File: src/rtl/btn_scan_pkg.sv
// rtl/btn_scan_pkg.sv - shared types and constants for the button scan controller
package btn_scan_pkg;

    typedef enum logic [1:0] {
        IDLE   = 2'd0,
        SETTLE = 2'd1,
        RUN    = 2'd2
    } state_t;

    localparam int SETTLE_CYCLES = 2;

    // Counter width for values 0..n-1, never narrower than one bit.
    function automatic int width_of(input int n);
        return (n > 1) ? $clog2(n) : 1;
    endfunction

endpackage

File: src/rtl/sync_2ff.sv
// rtl/sync_2ff.sv - two-stage synchronizer for an asynchronous input vector
module sync_2ff #(
    parameter int WIDTH = 1
) (
    input  logic             clk,
    input  logic             reset,
    input  logic [WIDTH-1:0] d,
    output logic [WIDTH-1:0] q
);

    logic [WIDTH-1:0] meta;

    always_ff @(posedge clk or posedge reset) begin
        if (reset) begin
            meta <= '0;
            q    <= '0;
        end else begin
            meta <= d;
            q    <= meta;
        end
    end

endmodule

File: src/rtl/btn_scan_ctrl.sv
// rtl/btn_scan_ctrl.sv - round-robin debouncer sharing one evaluator across N_BTN buttons
// Optional event latch (evt_ack/evt_pend) enabled by defining BTN_EVENT_LATCH_EN.
module btn_scan_ctrl
    import btn_scan_pkg::*;
#(
    parameter int N_BTN    = 4,
    parameter int TICK_DIV = 1000,
    parameter int DB_CNT   = 8,
    localparam int IW      = width_of(N_BTN)
) (
    input  logic             clk,
    input  logic             reset,
    input  logic             en,
    input  logic [N_BTN-1:0] raw,
    output logic [N_BTN-1:0] clean,
    output logic [N_BTN-1:0] press,
    output logic [N_BTN-1:0] release_pulse,
    output logic [IW-1:0]    scan_idx,
    output logic             running
`ifdef BTN_EVENT_LATCH_EN
    ,
    input  logic [N_BTN-1:0] evt_ack,
    output logic [N_BTN-1:0] evt_pend
`endif
);

    localparam int CW = width_of(DB_CNT);
    localparam int PW = width_of(TICK_DIV);
    localparam int SW = width_of(SETTLE_CYCLES);

    state_t           state;
    state_t           next_state;
    logic [SW-1:0]    settle_cnt;
    logic [PW-1:0]    prescaler;
    logic [CW-1:0]    cnt [N_BTN];
    logic [N_BTN-1:0] sraw;
    logic             scan_active;
    logic             tick;

    sync_2ff #(.WIDTH(N_BTN)) u_sync (
        .clk   (clk),
        .reset (reset),
        .d     (raw),
        .q     (sraw)
    );

    always_ff @(posedge clk or posedge reset) begin
        if (reset) begin
            state   <= IDLE;
            running <= 1'b0;
        end else begin
            state   <= next_state;
            running <= (next_state == RUN);
        end
    end

    always_comb begin
        next_state = state;
        case (state)
            IDLE:    if (en) next_state = SETTLE;
            SETTLE: begin
                if (!en)
                    next_state = IDLE;
                else if (settle_cnt == SW'(SETTLE_CYCLES - 1))
                    next_state = RUN;
            end
            RUN:     if (!en) next_state = IDLE;
            default: next_state = IDLE;
        endcase
    end

    // Dropping en in RUN suppresses that cycle's evaluation and clears the scan.
    always_comb begin
        scan_active = 1'b0;
        tick        = 1'b0;
        if (state == RUN && en) begin
            scan_active = 1'b1;
            tick        = (prescaler == PW'(TICK_DIV - 1));
        end
    end

    always_ff @(posedge clk or posedge reset) begin
        if (reset) begin
            settle_cnt    <= '0;
            prescaler     <= '0;
            scan_idx      <= '0;
            clean         <= '0;
            press         <= '0;
            release_pulse <= '0;
            for (int i = 0; i < N_BTN; i++) cnt[i] <= '0;
        end else begin
            press         <= '0;
            release_pulse <= '0;
            settle_cnt    <= (state == SETTLE && next_state == SETTLE) ? settle_cnt + SW'(1) : '0;
            if (!scan_active) begin
                prescaler <= '0;
                scan_idx  <= '0;
                for (int i = 0; i < N_BTN; i++) cnt[i] <= '0;
            end else begin
                prescaler <= tick ? '0 : prescaler + PW'(1);
                if (tick) begin
                    scan_idx <= (scan_idx == IW'(N_BTN - 1)) ? '0 : scan_idx + IW'(1);
                    // Only the visited channel's counter moves; an agreeing sample restarts it.
                    if (sraw[scan_idx] == clean[scan_idx]) begin
                        cnt[scan_idx] <= '0;
                    end else if (cnt[scan_idx] == CW'(DB_CNT - 1)) begin
                        cnt[scan_idx]   <= '0;
                        clean[scan_idx] <= sraw[scan_idx];
                        if (sraw[scan_idx])
                            press[scan_idx] <= 1'b1;
                        else
                            release_pulse[scan_idx] <= 1'b1;
                    end else begin
                        cnt[scan_idx] <= cnt[scan_idx] + CW'(1);
                    end
                end
            end
        end
    end

`ifdef BTN_EVENT_LATCH_EN
    // A press in the same cycle as an ack keeps the event pending.
    always_ff @(posedge clk or posedge reset) begin
        if (reset)
            evt_pend <= '0;
        else
            evt_pend <= (evt_pend & ~evt_ack) | press;
    end
`endif

endmodule

File: config.mk
export PLATFORM = asap7
export DESIGN_NAME = btn_scan_ctrl
export DESIGN_NICKNAME = d
export VERILOG_FILES = /design/src/rtl/btn_scan_pkg.sv /design/src/rtl/sync_2ff.sv /design/src/rtl/btn_scan_ctrl.sv
export SDC_FILE = /design/constraint.sdc
export NUM_CORES = 1
export LEC_CHECK = 0
export ABC_AREA = 1
export CAP_MARGIN = 20
export CELL_PAD_IN_SITES_DETAIL_PLACEMENT = 1
export CELL_PAD_IN_SITES_GLOBAL_PLACEMENT = 2
export CORE_MARGIN = 1.5
export CORE_UTILIZATION = 35
export CORNER = TC
export CTS_CLUSTER_SIZE = 10
export DETAILED_ROUTE_END_ITERATION = 8
export DONT_BUFFER_PORTS = 1
export PLACE_DENSITY = 0.65
export SLEW_MARGIN = 10
export SYNTH_ARGS = -nofsm -noshare
export SYNTH_HDL_FRONTEND = slang
export SYNTH_SLANG_ARGS = --single-unit
export TNS_END_PERCENT = 5
File: constraint.sdc
# times in ps, capacitances in fF
create_clock -name clk -period 450 [get_ports clk]
set_input_delay 22.5 -clock clk [delete_from_list [all_inputs] [get_ports clk]]
set_output_delay 22.5 -clock clk [all_outputs]
set_load 3 [all_outputs]
* After elaboration in Yosys (flattened, before gate mapping)
Cells that the tools add are included.
** Cells by class
- Reduce and logical (&&, ||, !) cells :: 6
- Bitwise operators :: 4
- Add/sub/neg operators :: 4
- $lt $le $gt $ge :: 4
- Multiplexer cells :: 40
- Equality and inequality tests :: 9
** Operator list (number)
- 12-bit 2-to-1 mux :: 4
- 4-bit 2-to-1 mux :: 10
- 10-bit 2-to-1 mux :: 2
- 2-bit 2-to-1 mux :: 7
- 12-bit bitwise AND :: 1
- 12-bit bitwise mux :: 1
- 12-bit NOT :: 1
- 10-bit by 1-bit adder with 10-bit output (second input constant) :: 1
- 10-bit == test (second input constant) :: 1
- 3-bit 2-to-1 mux :: 3
- 3-bit binary-select mux with 2-bit select :: 1
- 3-bit demux with 2-bit select :: 1
- 2-bit == test (second input constant) :: 3
- 1-bit 2-to-1 mux :: 6
- 2-bit case mux with 3 select lines :: 1
- 1-bit binary-select mux with 2-bit select :: 2
- 4-bit bitwise mux :: 1
- 2-bit by 1-bit == test with 1-bit output (second input constant) :: 2
- 1-bit logical AND :: 4
- 4-bit AND reduction :: 1
- 3-bit by 1-bit adder with 3-bit output (second input constant) :: 1
- 3-bit == test (second input constant) :: 1
- 3-bit greater-or-equal comparator (second input constant) :: 1
- 2-bit by 3-bit less-than comparator with 1-bit output (second input constant) :: 1
- 10 further kinds :: 10
** Word-level totals
- Output and inout port bits :: 15
- Logic and storage cells :: 81
- Flip-flop bits (word level) :: 48

* Depth between registers and ports, before layout
Gate-level depths: netlist of run 1.
- Depth after elaboration :: 11
- Gate-level depth with buffers :: 12
- Depth with buffers taken out :: 10

* Cells and area by module
Synthesis of run 1 repeated with hierarchy kept, for this count alone.
** Unflattened totals
- Cells, all modules :: 290
- Area, all modules :: 40.780 um2
** By module, submodules not included
- btn_scan_ctrl :: area an instance 37.048 um2, cells an instance 272, times used 1, seq. area each 14.784 um2
- sync_2ff :: area an instance 3.732 um2, cells an instance 18, times used 1, seq. area each 3.033 um2

* Worst setup path before layout of run 1
No wires, ideal clock.
- Path kind :: register to register
- Start :: register scan_idx[0]
- End :: register cnt[10] (netlist bit)
- Library setup time :: 26.9 ps
- Stages on the path, launching flop included :: 11
- Setup slack :: 145.4 ps
- Required time :: 423.1 ps
- Arrival :: 277.7 ps
- Path through :: DFFASRHQNx1 -> BUFx6f -> INVx5 -> BUFx12f -> NOR2x2 -> OAI21x1 -> NAND2x2 -> XOR2x2 -> AOI21x1 -> OAI21x1 -> OAI21x1
** On the way
- Longest elaborated chain between the ends :: 11
** Ends and longest elaborated chain
- from (decl) :: line btn_scan_ctrl.sv:18 : output logic [IW-1:0] scan_idx,
- from (signal assigned) :: line btn_scan_ctrl.sv:102 : scan_idx <= (scan_idx == IW'(N_BTN - 1)) ? '0 : scan_idx + IW'(1);
- parallel branches: the longest is 8 deep, another holds 3-bit by 1-bit adder with 3-bit output
- 12-bit 2-to-1 mux (*) :: line btn_scan_ctrl.sv:104 : if (sraw[scan_idx] == clean[scan_idx]) begin
- 12-bit 2-to-1 mux (*) :: line btn_scan_ctrl.sv:101 : if (tick) begin
- 12-bit 2-to-1 mux (*) :: line btn_scan_ctrl.sv:95 : if (!scan_active) begin
- to (signal, indexed assignment) :: line btn_scan_ctrl.sv:114 : cnt[scan_idx] <= cnt[scan_idx] + CW'(1);
- to (decl) :: line btn_scan_ctrl.sv:35 : logic [CW-1:0] cnt [N_BTN];
Mark *: on every way between the ends. The select of a mux whose other input is x is not followed.
A chain may end at the register's enable or synchronous reset.

* Worst setup path in the final report of run 1
- Start :: register scan_idx[1]
- End :: register clean[1]
** On the way
- Longest elaborated chain between the ends :: 6
** Ends and longest elaborated chain
- 2-bit NOT with 3-bit output (implied by the code) :: line btn_scan_ctrl.sv:106 : end else if (cnt[scan_idx] == CW'(DB_CNT - 1)) begin
- 3-bit binary-select mux with 2-bit select :: line btn_scan_ctrl.sv:106
- 3-bit 2-to-1 mux (implied by the code) (2 in a row) :: line btn_scan_ctrl.sv:106
- 3-bit == test :: line btn_scan_ctrl.sv:106
- 4-bit AND reduction (no source line)
- to (signal, indexed assignment) :: line btn_scan_ctrl.sv:108 : clean[scan_idx] <= sraw[scan_idx];
- to (decl) :: line btn_scan_ctrl.sv:15 : output logic [N_BTN-1:0] clean,
Several ways; a longest one is shown, not always the timed one. The select of a mux whose other input is x is not followed.

==> results of run 1 <==
## area by class of cell
class                   instances  area, um^2
repair buffers                 25       1.866
flip-flops and latches         47       17.82
well taps                      76       2.216
tie cells                      47       2.056
clock inverters                 3      0.4957
multi-input cells             169       18.08
fillers                       704       62.61
clock buffers                   5      0.3645
inverters                      55       2.537
## Yosys cell counts, types with 3 or more instances
| master | count | share of area, % |
|---|---|---|
| INVx1 | 52 | 5.8 |
| DFFASRHQNx1 | 47 | 45 |
| NOR2x1 | 35 | 7.8 |
| OAI21x1 | 26 | 7.7 |
| NAND2x1 | 24 | 5.3 |
| AOI21x1 | 14 | 4.2 |
| AND2x2 | 13 | 2.9 |
| NAND3x1 | 11 | 4.5 |
| AND3x1 | 10 | 2.2 |
| AO21x1 | 8 | 1.8 |
| NOR2x2 | 4 | 1.5 |
| OAI22x1 | 4 | 1.5 |
| AND4x1 | 3 | 0.78 |
| NOR3x1 | 3 | 1.2 |
| OR2x2 | 3 | 0.67 |
## registers in the layout, indices dropped and copies added, names as in the netlist
signal and count:
release_pulse 4, press 4, cnt 12, running 1, u_sync.meta 4, prescaler 10, scan_idx 2, state 1
u_sync.q 4, settle_cnt 1, clean 4
## layer usage
layer	track usage (%)	share of wire [%]	vias up
M6	0	0	0
M3	10.97	52	56
M2	11.67	41	1388
M4	1.240	4.4	16
M7	0	0	-
M5	1.229	2.3	0
M1	-	-	961
## how the worst max path moves through the flow
stage	startpoint	to	slack (ps)	depth (start not counted)
after floorplan	scan_idx[0]	cnt[10]	145	10
after global placement	scan_idx[1]	clean[1]	96	9
after detailed placement	scan_idx[1]	cnt[10]	95	7
after CTS	scan_idx[1]	clean[1]	89	9
after global routing	scan_idx[1]	clean[1]	72	9
final	scan_idx[1]	clean[1]	87	9
## cell families after synthesis
family          Yosys count  synth area share, %
xor+xnor                  3                1.225
buf+inv                  61                8.500
compound gates           55                15.96
flops                    47                45.36
simple gates            111                28.84
other cells               1               0.1114
## what timing repair did
action | 4_1_cts | 5_1_grt
setup buffers | 0 | 0
hold endpoints to repair | 54 | 5
resized for setup | 0 | 0
hold buffers | 19 | 3
## report_power, final
group,internal (mW),switching (mW)
Combinational,0.00486,0.0113
Clock,0.0156,0.0453
Sequential,0.0768,0.00101
==> summary.txt, run 1 <==
run status: finished clean
Avg Inst Size Synth: 0.1413 um^2
# nets final: 357
Core Area: 108.0 um^2
Pwr Total: 0.1548 mW
worst-skew pair later-pin latency: 60 ps
dpl cells: 397
initial core utilization: 36.36%
crit share post-route: 80.72%
RSZ-0062 raised after global routing: false
PortBufs: 0
post-place setup slack: 94.60 ps
Sinks on Clock Net: 47
Total Wirelength: 742 um
post-synthesis cell count: 278
fin worst setup slack: 86.74 ps
CTS tree: built
commonest non-fill, non-tap cells in the layout: 51 x INVx1, 47 x DFFASRHQNx1, 47 x TIEHIx1
die area: 184.8 um^2
final setup vio count: 0
CP Data Arrival Time: 401 ps
Worst Hold Slack: 1.416 ps
R2R Setup Slk: 87 ps
Async S/R FF share, synth: 100.0%
WP buf/inv: 1
Via Count: 2421
Critical Path Most Common Cell: NAND2x1
clk buf depth: 2
Routed WL per cell: 1.738 um
Mapped Area: 39.28 um^2
leak pwr: 29.61 nW
ys flop type: DFFASRHQNx1
worst-margin pin slew: 204.8 ps
CTS H-tree lvls: 2
Post-Route Utilization: 42.05%
Req. time, crit path: 488 ps
M3 WL: 385 um
Slew headroom: 35.98%
DRT M2 WL: 307 um
Cell variety after synth: 30
largest net degree at the start of global routing: 48
post-placement cell area: 42.97 um^2
crit path launch type: flip-flop
max-slew violations: 0
share of layout cells above drive strength 1: 18.52%
crit-path max FO: 9
Worst path slowest cell: DFFASRHQNx1
commonest non-fill, non-tap cell in the layout: INVx1
Crit path max-delay family: simple AND/OR/NAND/NOR gates
CTS clk-pin slew, worst paths: 50 ps
RR Startpoint: scan_idx[1]
maximum VDD drop: 0.001304 V
post-route design area: 45.43 um^2
GPL Wtd Cong: 0.5277
number of global-route vias before repair: 2457
CP endpoint kind: flip-flop
clock root buffer: BUFx2
Tightest Hold Check Type: in2async
Tmin final: 363.3 ps
Layout area overhead: 15.66%
#FFs+latches synth: 47
DR pass1 iterations: 2
Antenna Cells: 0
Die X: 13.59 um
crit path cell chain: INVx4, OAI21x1, NAND2x1, NAND2x1, NOR2x2, NAND2x2, NOR2x1, NAND2x1, OAI21x1
gr usage total: 5.186%
Clock Skew: 7.506 ps
fin cells: 427
f_max: 2753 MHz
drc violations: 0
Core Rows: 38
Crit path largest cell delay: 114 ps
worst r2r path cells: 9
initial DRC count: 66
IO Pins: 22
register area share after synthesis: 45.36%
pwr dens: 3407 nW/um^2
Routed Antenna Nets: 0
Final TNS setup: 0 ps
reg2reg end: clean[1]
CP Class: reg2reg
max_cap viols: 0
cts bufs inserted: 5
global-route wire length before repair: 1.214 mm
DR vias/cell: 5.670
Die Span Y: 13.59 um
GRT overflow: 0
Final Hold Viols: 0
Synthesis Warnings: 1
HPWL Detailed: 562.1 um
WL M4: 33 um
(Power assumes the default switching activity.)
==> run 2, diff against run 1 <==
--- a/config.mk
+++ b/config.mk
@@ -15,7 +15,7 @@
 export CTS_CLUSTER_SIZE = 10
 export DETAILED_ROUTE_END_ITERATION = 8
 export DONT_BUFFER_PORTS = 1
-export PLACE_DENSITY = 0.65
+export PLACE_DENSITY = 0.67
 export SLEW_MARGIN = 10
 export SYNTH_ARGS = -nofsm -noshare
 export SYNTH_HDL_FRONTEND = slang
==> constraint.sdc (replaced) <==
# times in ps, capacitances in fF
create_clock -name clk -period 330 [get_ports clk]
set_input_delay 16.5 -clock clk [delete_from_list [all_inputs] [get_ports clk]]
set_output_delay 16.5 -clock clk [all_outputs]
set_load 3 [all_outputs]
==> run 2 against run 1 <==
Against the previous run:
- the run now ends with hold timing unresolved
- sequential share of layout area shrank 0.85 points
- flip-flop and latch count stayed put
- utilization up 0.93 points
- worst setup slack worse by 79 ps
- register-to-register slack lost 79 ps
- highest routed layer unchanged
- total power grew 37%
- die area did not move
- non-clock buffer count grew 11
==> summary.txt, run 2 (same netlist as run 1, synthesis figures left out) <==
Crit path largest cell delay: 87 ps (-28 ps)
Clock Skew: 9.101 ps (+1.595 ps)
CP Data Arrival Time: 361 ps (-41 ps)
number of global-route vias before repair: 2538 (+3.3%)
drc violations: 0 (unchanged)
Via Count: 2538 (+4.8%)
Critical Path Most Common Cell: NOR2x1
initial DRC count: 47 (-29%)
Worst Hold Slack: -3.485 ps (-4.901 ps)
# nets final: 368 (+3.1%)
clock root buffer: BUFx2
leak pwr: 31.93 nW (+7.8%)
Final TNS setup: 0 ps (unchanged)
CP Class: reg2reg
GRT overflow: 0 (unchanged)
worst-skew pair later-pin latency: 61 ps (about the same)
Sw Ratio: 36.98% (-0.24 points)
global-route wire length before repair: 1.292 mm (+6.4%)
crit path cell chain: BUFx6f, NOR2x1, OAI21x1, NAND2x2, XNOR2x2, NOR2x1, NAND2x1, OAI22x1
worst-margin pin slew: 206.3 ps (+1.445 ps)
Die Span Y: 13.59 um (unchanged)
initial core utilization: 36.36% (unchanged)
Largest regs: cnt: 12 flops, prescaler: 10 flops
DR vias/cell: 5.795 (+2.2%)
f_max: 3098 MHz (+13%)
Slew headroom: 35.53% (-0.45 points)
Psw: 0.07867 mW (+37%)
Core Rows: 38 (unchanged)
max reg flops: 12 (unchanged)
Core Area: 108.0 um^2 (unchanged)
Crit path max-delay family: simple AND/OR/NAND/NOR gates
Reg power frac: 49.9% (-0.3 points)
crit-path max FO: 13 (+4)
IO Pins: 22 (unchanged)
largest net degree at the start of global routing: 48 (unchanged)
GPL Wtd Cong: 0.5305 (+0.53%)
clk buf depth: 2 (unchanged)
run status: complete, but fails checks
HPWL Detailed: 577.9 um (+2.8%)
Final Hold Viols: 11 (+11)
CTS tree: built
CTS clk-pin slew, worst paths: 53 ps (+3 ps)
WP buf/inv: 1 (unchanged)
Most flops, register: cnt
violated checks: hold timing
pwr dens: 4581 nW/um^2 (+34%)
Total Wirelength: 799 um (+7.7%)
CP endpoint kind: flip-flop
Req. time, crit path: 368 ps (-120 ps)
Layout area overhead: 18.22%
Tightest Hold Check Type: in2async
PortBufs: 0 (unchanged)
commonest non-fill, non-tap cell in the layout: INVx1
Comb pwr share: 11.5% (+1.1 points)
Routed Antenna Nets: 0 (unchanged)
DR pass1 iterations: 3 (+1)
crit share post-route: 97.80% (+17 points)
Antenna Cells: 0 (unchanged)
Tmin final: 322.7 ps (-40.52 ps)
maximum VDD drop: 0.002420 V (+86%)
share of layout cells above drive strength 1: 21.55% (+3.0 points)
Worst path slowest cell: DFFASRHQNx1
Sinks on Clock Net: 47 (unchanged)
gr usage total: 5.613% (+0.43 points)
final setup vio count: 0 (unchanged)
cts bufs inserted: 5 (unchanged)
clock share of power: 38.6% (-0.7 points)
RSZ-0062 raised after global routing: true
Routed WL per cell: 1.824 um (+5.0%)
P_int: 0.1340 mW (+38%)
CTS H-tree lvls: 2 (unchanged)
Die X: 13.59 um (unchanged)
max-slew violations: 0 (unchanged)
max_cap viols: 0 (unchanged)
crit path launch type: flip-flop
commonest non-fill, non-tap cells in the layout: 51 x INVx1, 47 x DFFASRHQNx1, 47 x TIEHIx1
Fillers: 708 (+0.57%)
die area: 184.8 um^2 (unchanged)
==> run 2: worst reg2reg max path: stages, from the launching register on <==
cell and delay [ps]:
DFFASRHQNx1 87, BUFx6f 36, NOR2x1 20, OAI21x1 15
NAND2x2 25, XNOR2x2 51, NOR2x1 33, NAND2x1 18
OAI22x1 16
==> run 2: worst paths after layout <==
path / from / to / slack (ps) / depth (start not counted)
max: scan_idx[0] / cnt[0] / 7 / 8
min reg2reg: u_sync.meta[2] / u_sync.q[2] / 45 / 1
max in group asynchronous: reset / scan_idx[1] / 287 / 2
max reg2reg: scan_idx[0] / cnt[0] / 7 / 8
min: reset / u_sync.meta[3] / -3 / 2
min in group clk: en / prescaler[2] / 6 / 4
==> run 2: power by group through the flow <==
stage          clock network, mW  logic [mW]  registers, mW
3_5_place_dp                   0      0.0182          0.110
5_1_grt                   0.0888      0.0263          0.106
4_1_cts                   0.0850      0.0233          0.106
3_3_place_gp                   0      0.0181          0.110
6_report                  0.0821      0.0245          0.106
2_1_floorplan                  0      0.0156          0.110
==> run 2: routing by layer <==
layer  up-vias  global-route usage, %  wire length, um
M1         983                      -                -
M2        1466                  12.60              332
M3          74                  11.86              414
M4          15                  1.305               30
M5           0                  1.408               21
M6           0                      0                0
M7           -                      0                0
==> run 2: per-stage QoR <==
step | std cells | utilization [%] | area, um^2 | total power [mW] | setup WS [ps]
after floorplan | 324 | - | 41.29 | 0.1257 | 25.37
after global placement | 404 | 40.39 | 43.64 | 0.1284 | 15.05
after detailed placement | 404 | 40.39 | 43.64 | 0.1285 | 11.25
after CTS | 437 | 42.69 | 46.12 | 0.2144 | 5.743
after global routing | 438 | 42.98 | 46.44 | 0.2214 | -1.636
final | 438 | 42.98 | 46.44 | 0.2127 | 7.255
==> run 2: layout make-up <==
class	count	area, um^2	share of cell area [%]
Tie cell	47	2.056	4.427
Tap cell	76	2.216	4.772
Clock inverter	3	0.2916	0.6279
Timing Repair Buffer	36	2.960	6.374
Inverter	55	2.537	5.463
Sequential cell	47	17.82	38.37
Clock buffer	5	0.3645	0.7849
Multi-Input combinational cell	169	18.20	39.18
==> run 2: repair_timing <==
action | in CTS | in global routing
setup endpoints to repair | 0 | 11
endpoints found under the hold margin | 57 | 0
setup buffers | 0 | 1
hold buffers | 25 | 0
resized for setup | 0 | 3
==> run 3, diff against run 2 <==
--- a/config.mk
+++ b/config.mk
@@ -15,7 +15,8 @@
 export CTS_CLUSTER_SIZE = 10
 export DETAILED_ROUTE_END_ITERATION = 8
 export DONT_BUFFER_PORTS = 1
-export PLACE_DENSITY = 0.67
+export PLACE_DENSITY_LB_ADDON = 0.1
+export SKIP_CTS_REPAIR_TIMING = 1
 export SLEW_MARGIN = 10
 export SYNTH_ARGS = -nofsm -noshare
 export SYNTH_HDL_FRONTEND = slang
==> run 3 against run 2 <==
Against the previous run:
- the flow now finishes without violations
- worst setup slack improved by 2.8 ps
- clock-buffer cell count did not move
- global-route usage decreased by 0.54 points
- utilization up 0.35 points
- non-clock buffer count increased by 6
- highest routed layer unchanged
- wire length fell by 0.88%
- critical path type unchanged
- first-iteration DRC count up 21%
- final cell count grew 1.4%
- critical endpoint is now cnt[8]
- register-to-register slack improved by 3 ps
- clock power about the same
==> summary.txt, run 3 (same netlist as run 1, synthesis figures left out) <==
crit share post-route: 96.96% (-0.84 points)
max-slew violations: 0 (unchanged)
CP Class: reg2reg
initial core utilization: 36.36% (unchanged)
Die Span Y: 13.59 um (unchanged)
Final Hold Viols: 0 (-11)
max reg flops: 12 (unchanged)
clk buf depth: 2 (unchanged)
DR vias/cell: 5.568 (-3.9%)
Routed Antenna Nets: 0 (unchanged)
final setup vio count: 0 (unchanged)
# nets final: 374 (+1.6%)
max_cap viols: 0 (unchanged)
Core Area: 108.0 um^2 (unchanged)
Total Wirelength: 792 um (-0.88%)
Layout area overhead: 19.19%
largest net degree at the start of global routing: 48 (unchanged)
DR pass1 iterations: 2 (-1)
Most flops, register: cnt
f_max: 3125 MHz (+0.87%)
crit path cell chain: BUFx6f, NOR2x1, OAI21x1, NAND2x2, XNOR2x2, NOR2x1, NAND2x1, OAI22x1
run status: finished clean
crit path launch type: flip-flop
dpl cells: 406 (+0.50%)
Sinks on Clock Net: 47 (unchanged)
crit-path max FO: 13 (unchanged)
WP buf/inv: 1 (unchanged)
drc violations: 0 (unchanged)
worst-skew pair later-pin latency: 60 ps (about the same)
HPWL Detailed: 577.5 um (about the same)
CTS clk-pin slew, worst paths: 48 ps (-4 ps)
Slew headroom: 53.44% (+18 points)
Crit path max-delay family: simple AND/OR/NAND/NOR gates
global-route wire length before repair: 1.180 mm (-8.7%)
pwr dens: 4553 nW/um^2 (-0.62%)
CP endpoint kind: flip-flop
Antenna Cells: 0 (unchanged)
commonest non-fill, non-tap cell in the layout: INVx1
Largest regs: cnt: 12 flops, prescaler: 10 flops
worst-margin pin slew: 149.0 ps (-57.29 ps)
GRT busiest layer: M2
GRT overflow: 0 (unchanged)
leak pwr: 32.72 nW (+2.5%)
PortBufs: 0 (unchanged)
cts bufs inserted: 5 (unchanged)
Worst path slowest cell: DFFASRHQNx1
post-place setup slack: 8.126 ps (-3.124 ps)
CTS tree: built
initial DRC count: 57 (+21%)
CP Data Arrival Time: 358 ps (-3 ps)
M2 usage: 11.63% (-0.97 points)
post-route design area: 46.82 um^2 (+0.82%)
Tightest Hold Check Type: in2async
number of global-route vias before repair: 2350 (-7.4%)
Core Rows: 38 (unchanged)
Die X: 13.59 um (unchanged)
share of layout cells above drive strength 1: 22.28% (+0.74 points)
fin cells: 444 (+1.4%)
commonest non-fill, non-tap cells in the layout: 51 x INVx1, 47 x DFFASRHQNx1, 47 x TIEHIx1
post-placement cell area: 43.81 um^2 (+0.40%)
clock root buffer: BUFx2
Via Count: 2472 (-2.6%)
die area: 184.8 um^2 (unchanged)
Tmin final: 320.0 ps (-2.770 ps)
Crit path largest cell delay: 86 ps (about the same)
Req. time, crit path: 368 ps (about the same)
maximum VDD drop: 0.002072 V (-14%)
Routed WL per cell: 1.784 um (-2.2%)
Critical Path Most Common Cell: NOR2x1
IO Pins: 22 (unchanged)
RSZ-0062 raised after global routing: true
GPL Wtd Cong: 0.5549 (+4.6%)
CTS H-tree lvls: 2 (unchanged)
grt M3 use: 10.47% (-1.4 points)
Clock Skew: 7.503 ps (-1.598 ps)
fin worst setup slack: 10.03 ps (+2.770 ps)
M4 GRT Util: 1.327% (+0.022 points)
gr usage total: 5.068% (-0.54 points)
==> run 3: cell count changes in the layout (fill, tap and decap cells not counted) <==
cell     previous run  this run
BUFx2              30        32
BUFx3               8        12
NAND2x1            23        24
NAND2x2             3         2
NOR2x1             34        35
NOR2x2              5         4
==> run 3: report_power, final <==
group / total, mW / internal (mW) / leakage (nW) / switching, mW
combinational: 0.0249 / 0.00854 / 24.8 / 0.0163
sequential: 0.106 / 0.105 / 7.23 / 0.00145
clock: 0.0822 / 0.0212 / 0.699 / 0.0609
total: 0.213 / 0.134 / 32.7 / 0.0787
==> run 3: layout make-up <==
type	count	area [um^2]
Tap cell	76	2.216
Tie cell	47	2.056
Clock inverter	3	0.2916
Sequential cell	47	17.82
Clock buffer	5	0.3645
Multi-Input combinational cell	169	18.08
Fill cell	687	61.22
Timing Repair Buffer	42	3.455
Inverter	55	2.537
==> run 3: worst register-to-register path, stage by stage, from the launching register on <==
cell and delay, ps:
DFFASRHQNx1 86, BUFx6f 36, NOR2x1 19, OAI21x1 15, NAND2x2 25, XNOR2x2 49
NOR2x1 35, NAND2x1 19, OAI22x1 15
==> run 3: layer usage <==
layer	vias to the layer above	routed length, um
M4	17	23
M3	52	413
M5	0	21
M6	0	0
M2	1408	333
M1	995	-
M7	-	0
==> run 3: final timing paths <==
check	slack [ps]	cells past startpoint	endpoint	startpoint
max	10	8	cnt[8]	scan_idx[0]
min	5	3	press[1]	reset
max reg2reg	10	8	cnt[8]	scan_idx[0]
min reg2reg	46	1	u_sync.q[1]	u_sync.meta[1]
max in group asynchronous	228	4	u_sync.q[2]	reset
min in group clk	18	5	u_sync.meta[0]	raw[0]
==> run 3: stage by stage <==
stage / power [mW] / hold slack, ps / setup TNS [ps] / util, %
after global placement: 0.1283 / 6.189 / 0 / 40.55
after floorplan: 0.1257 / 6.124 / 0 / -
after global routing: 0.2227 / 6.853 / -3.585 / 43.33
final: 0.2131 / 4.947 / 0 / 43.33
after detailed placement: 0.1284 / 6.197 / 0 / 40.55
after CTS: 0.2100 / -73.04 / 0 / 41.16
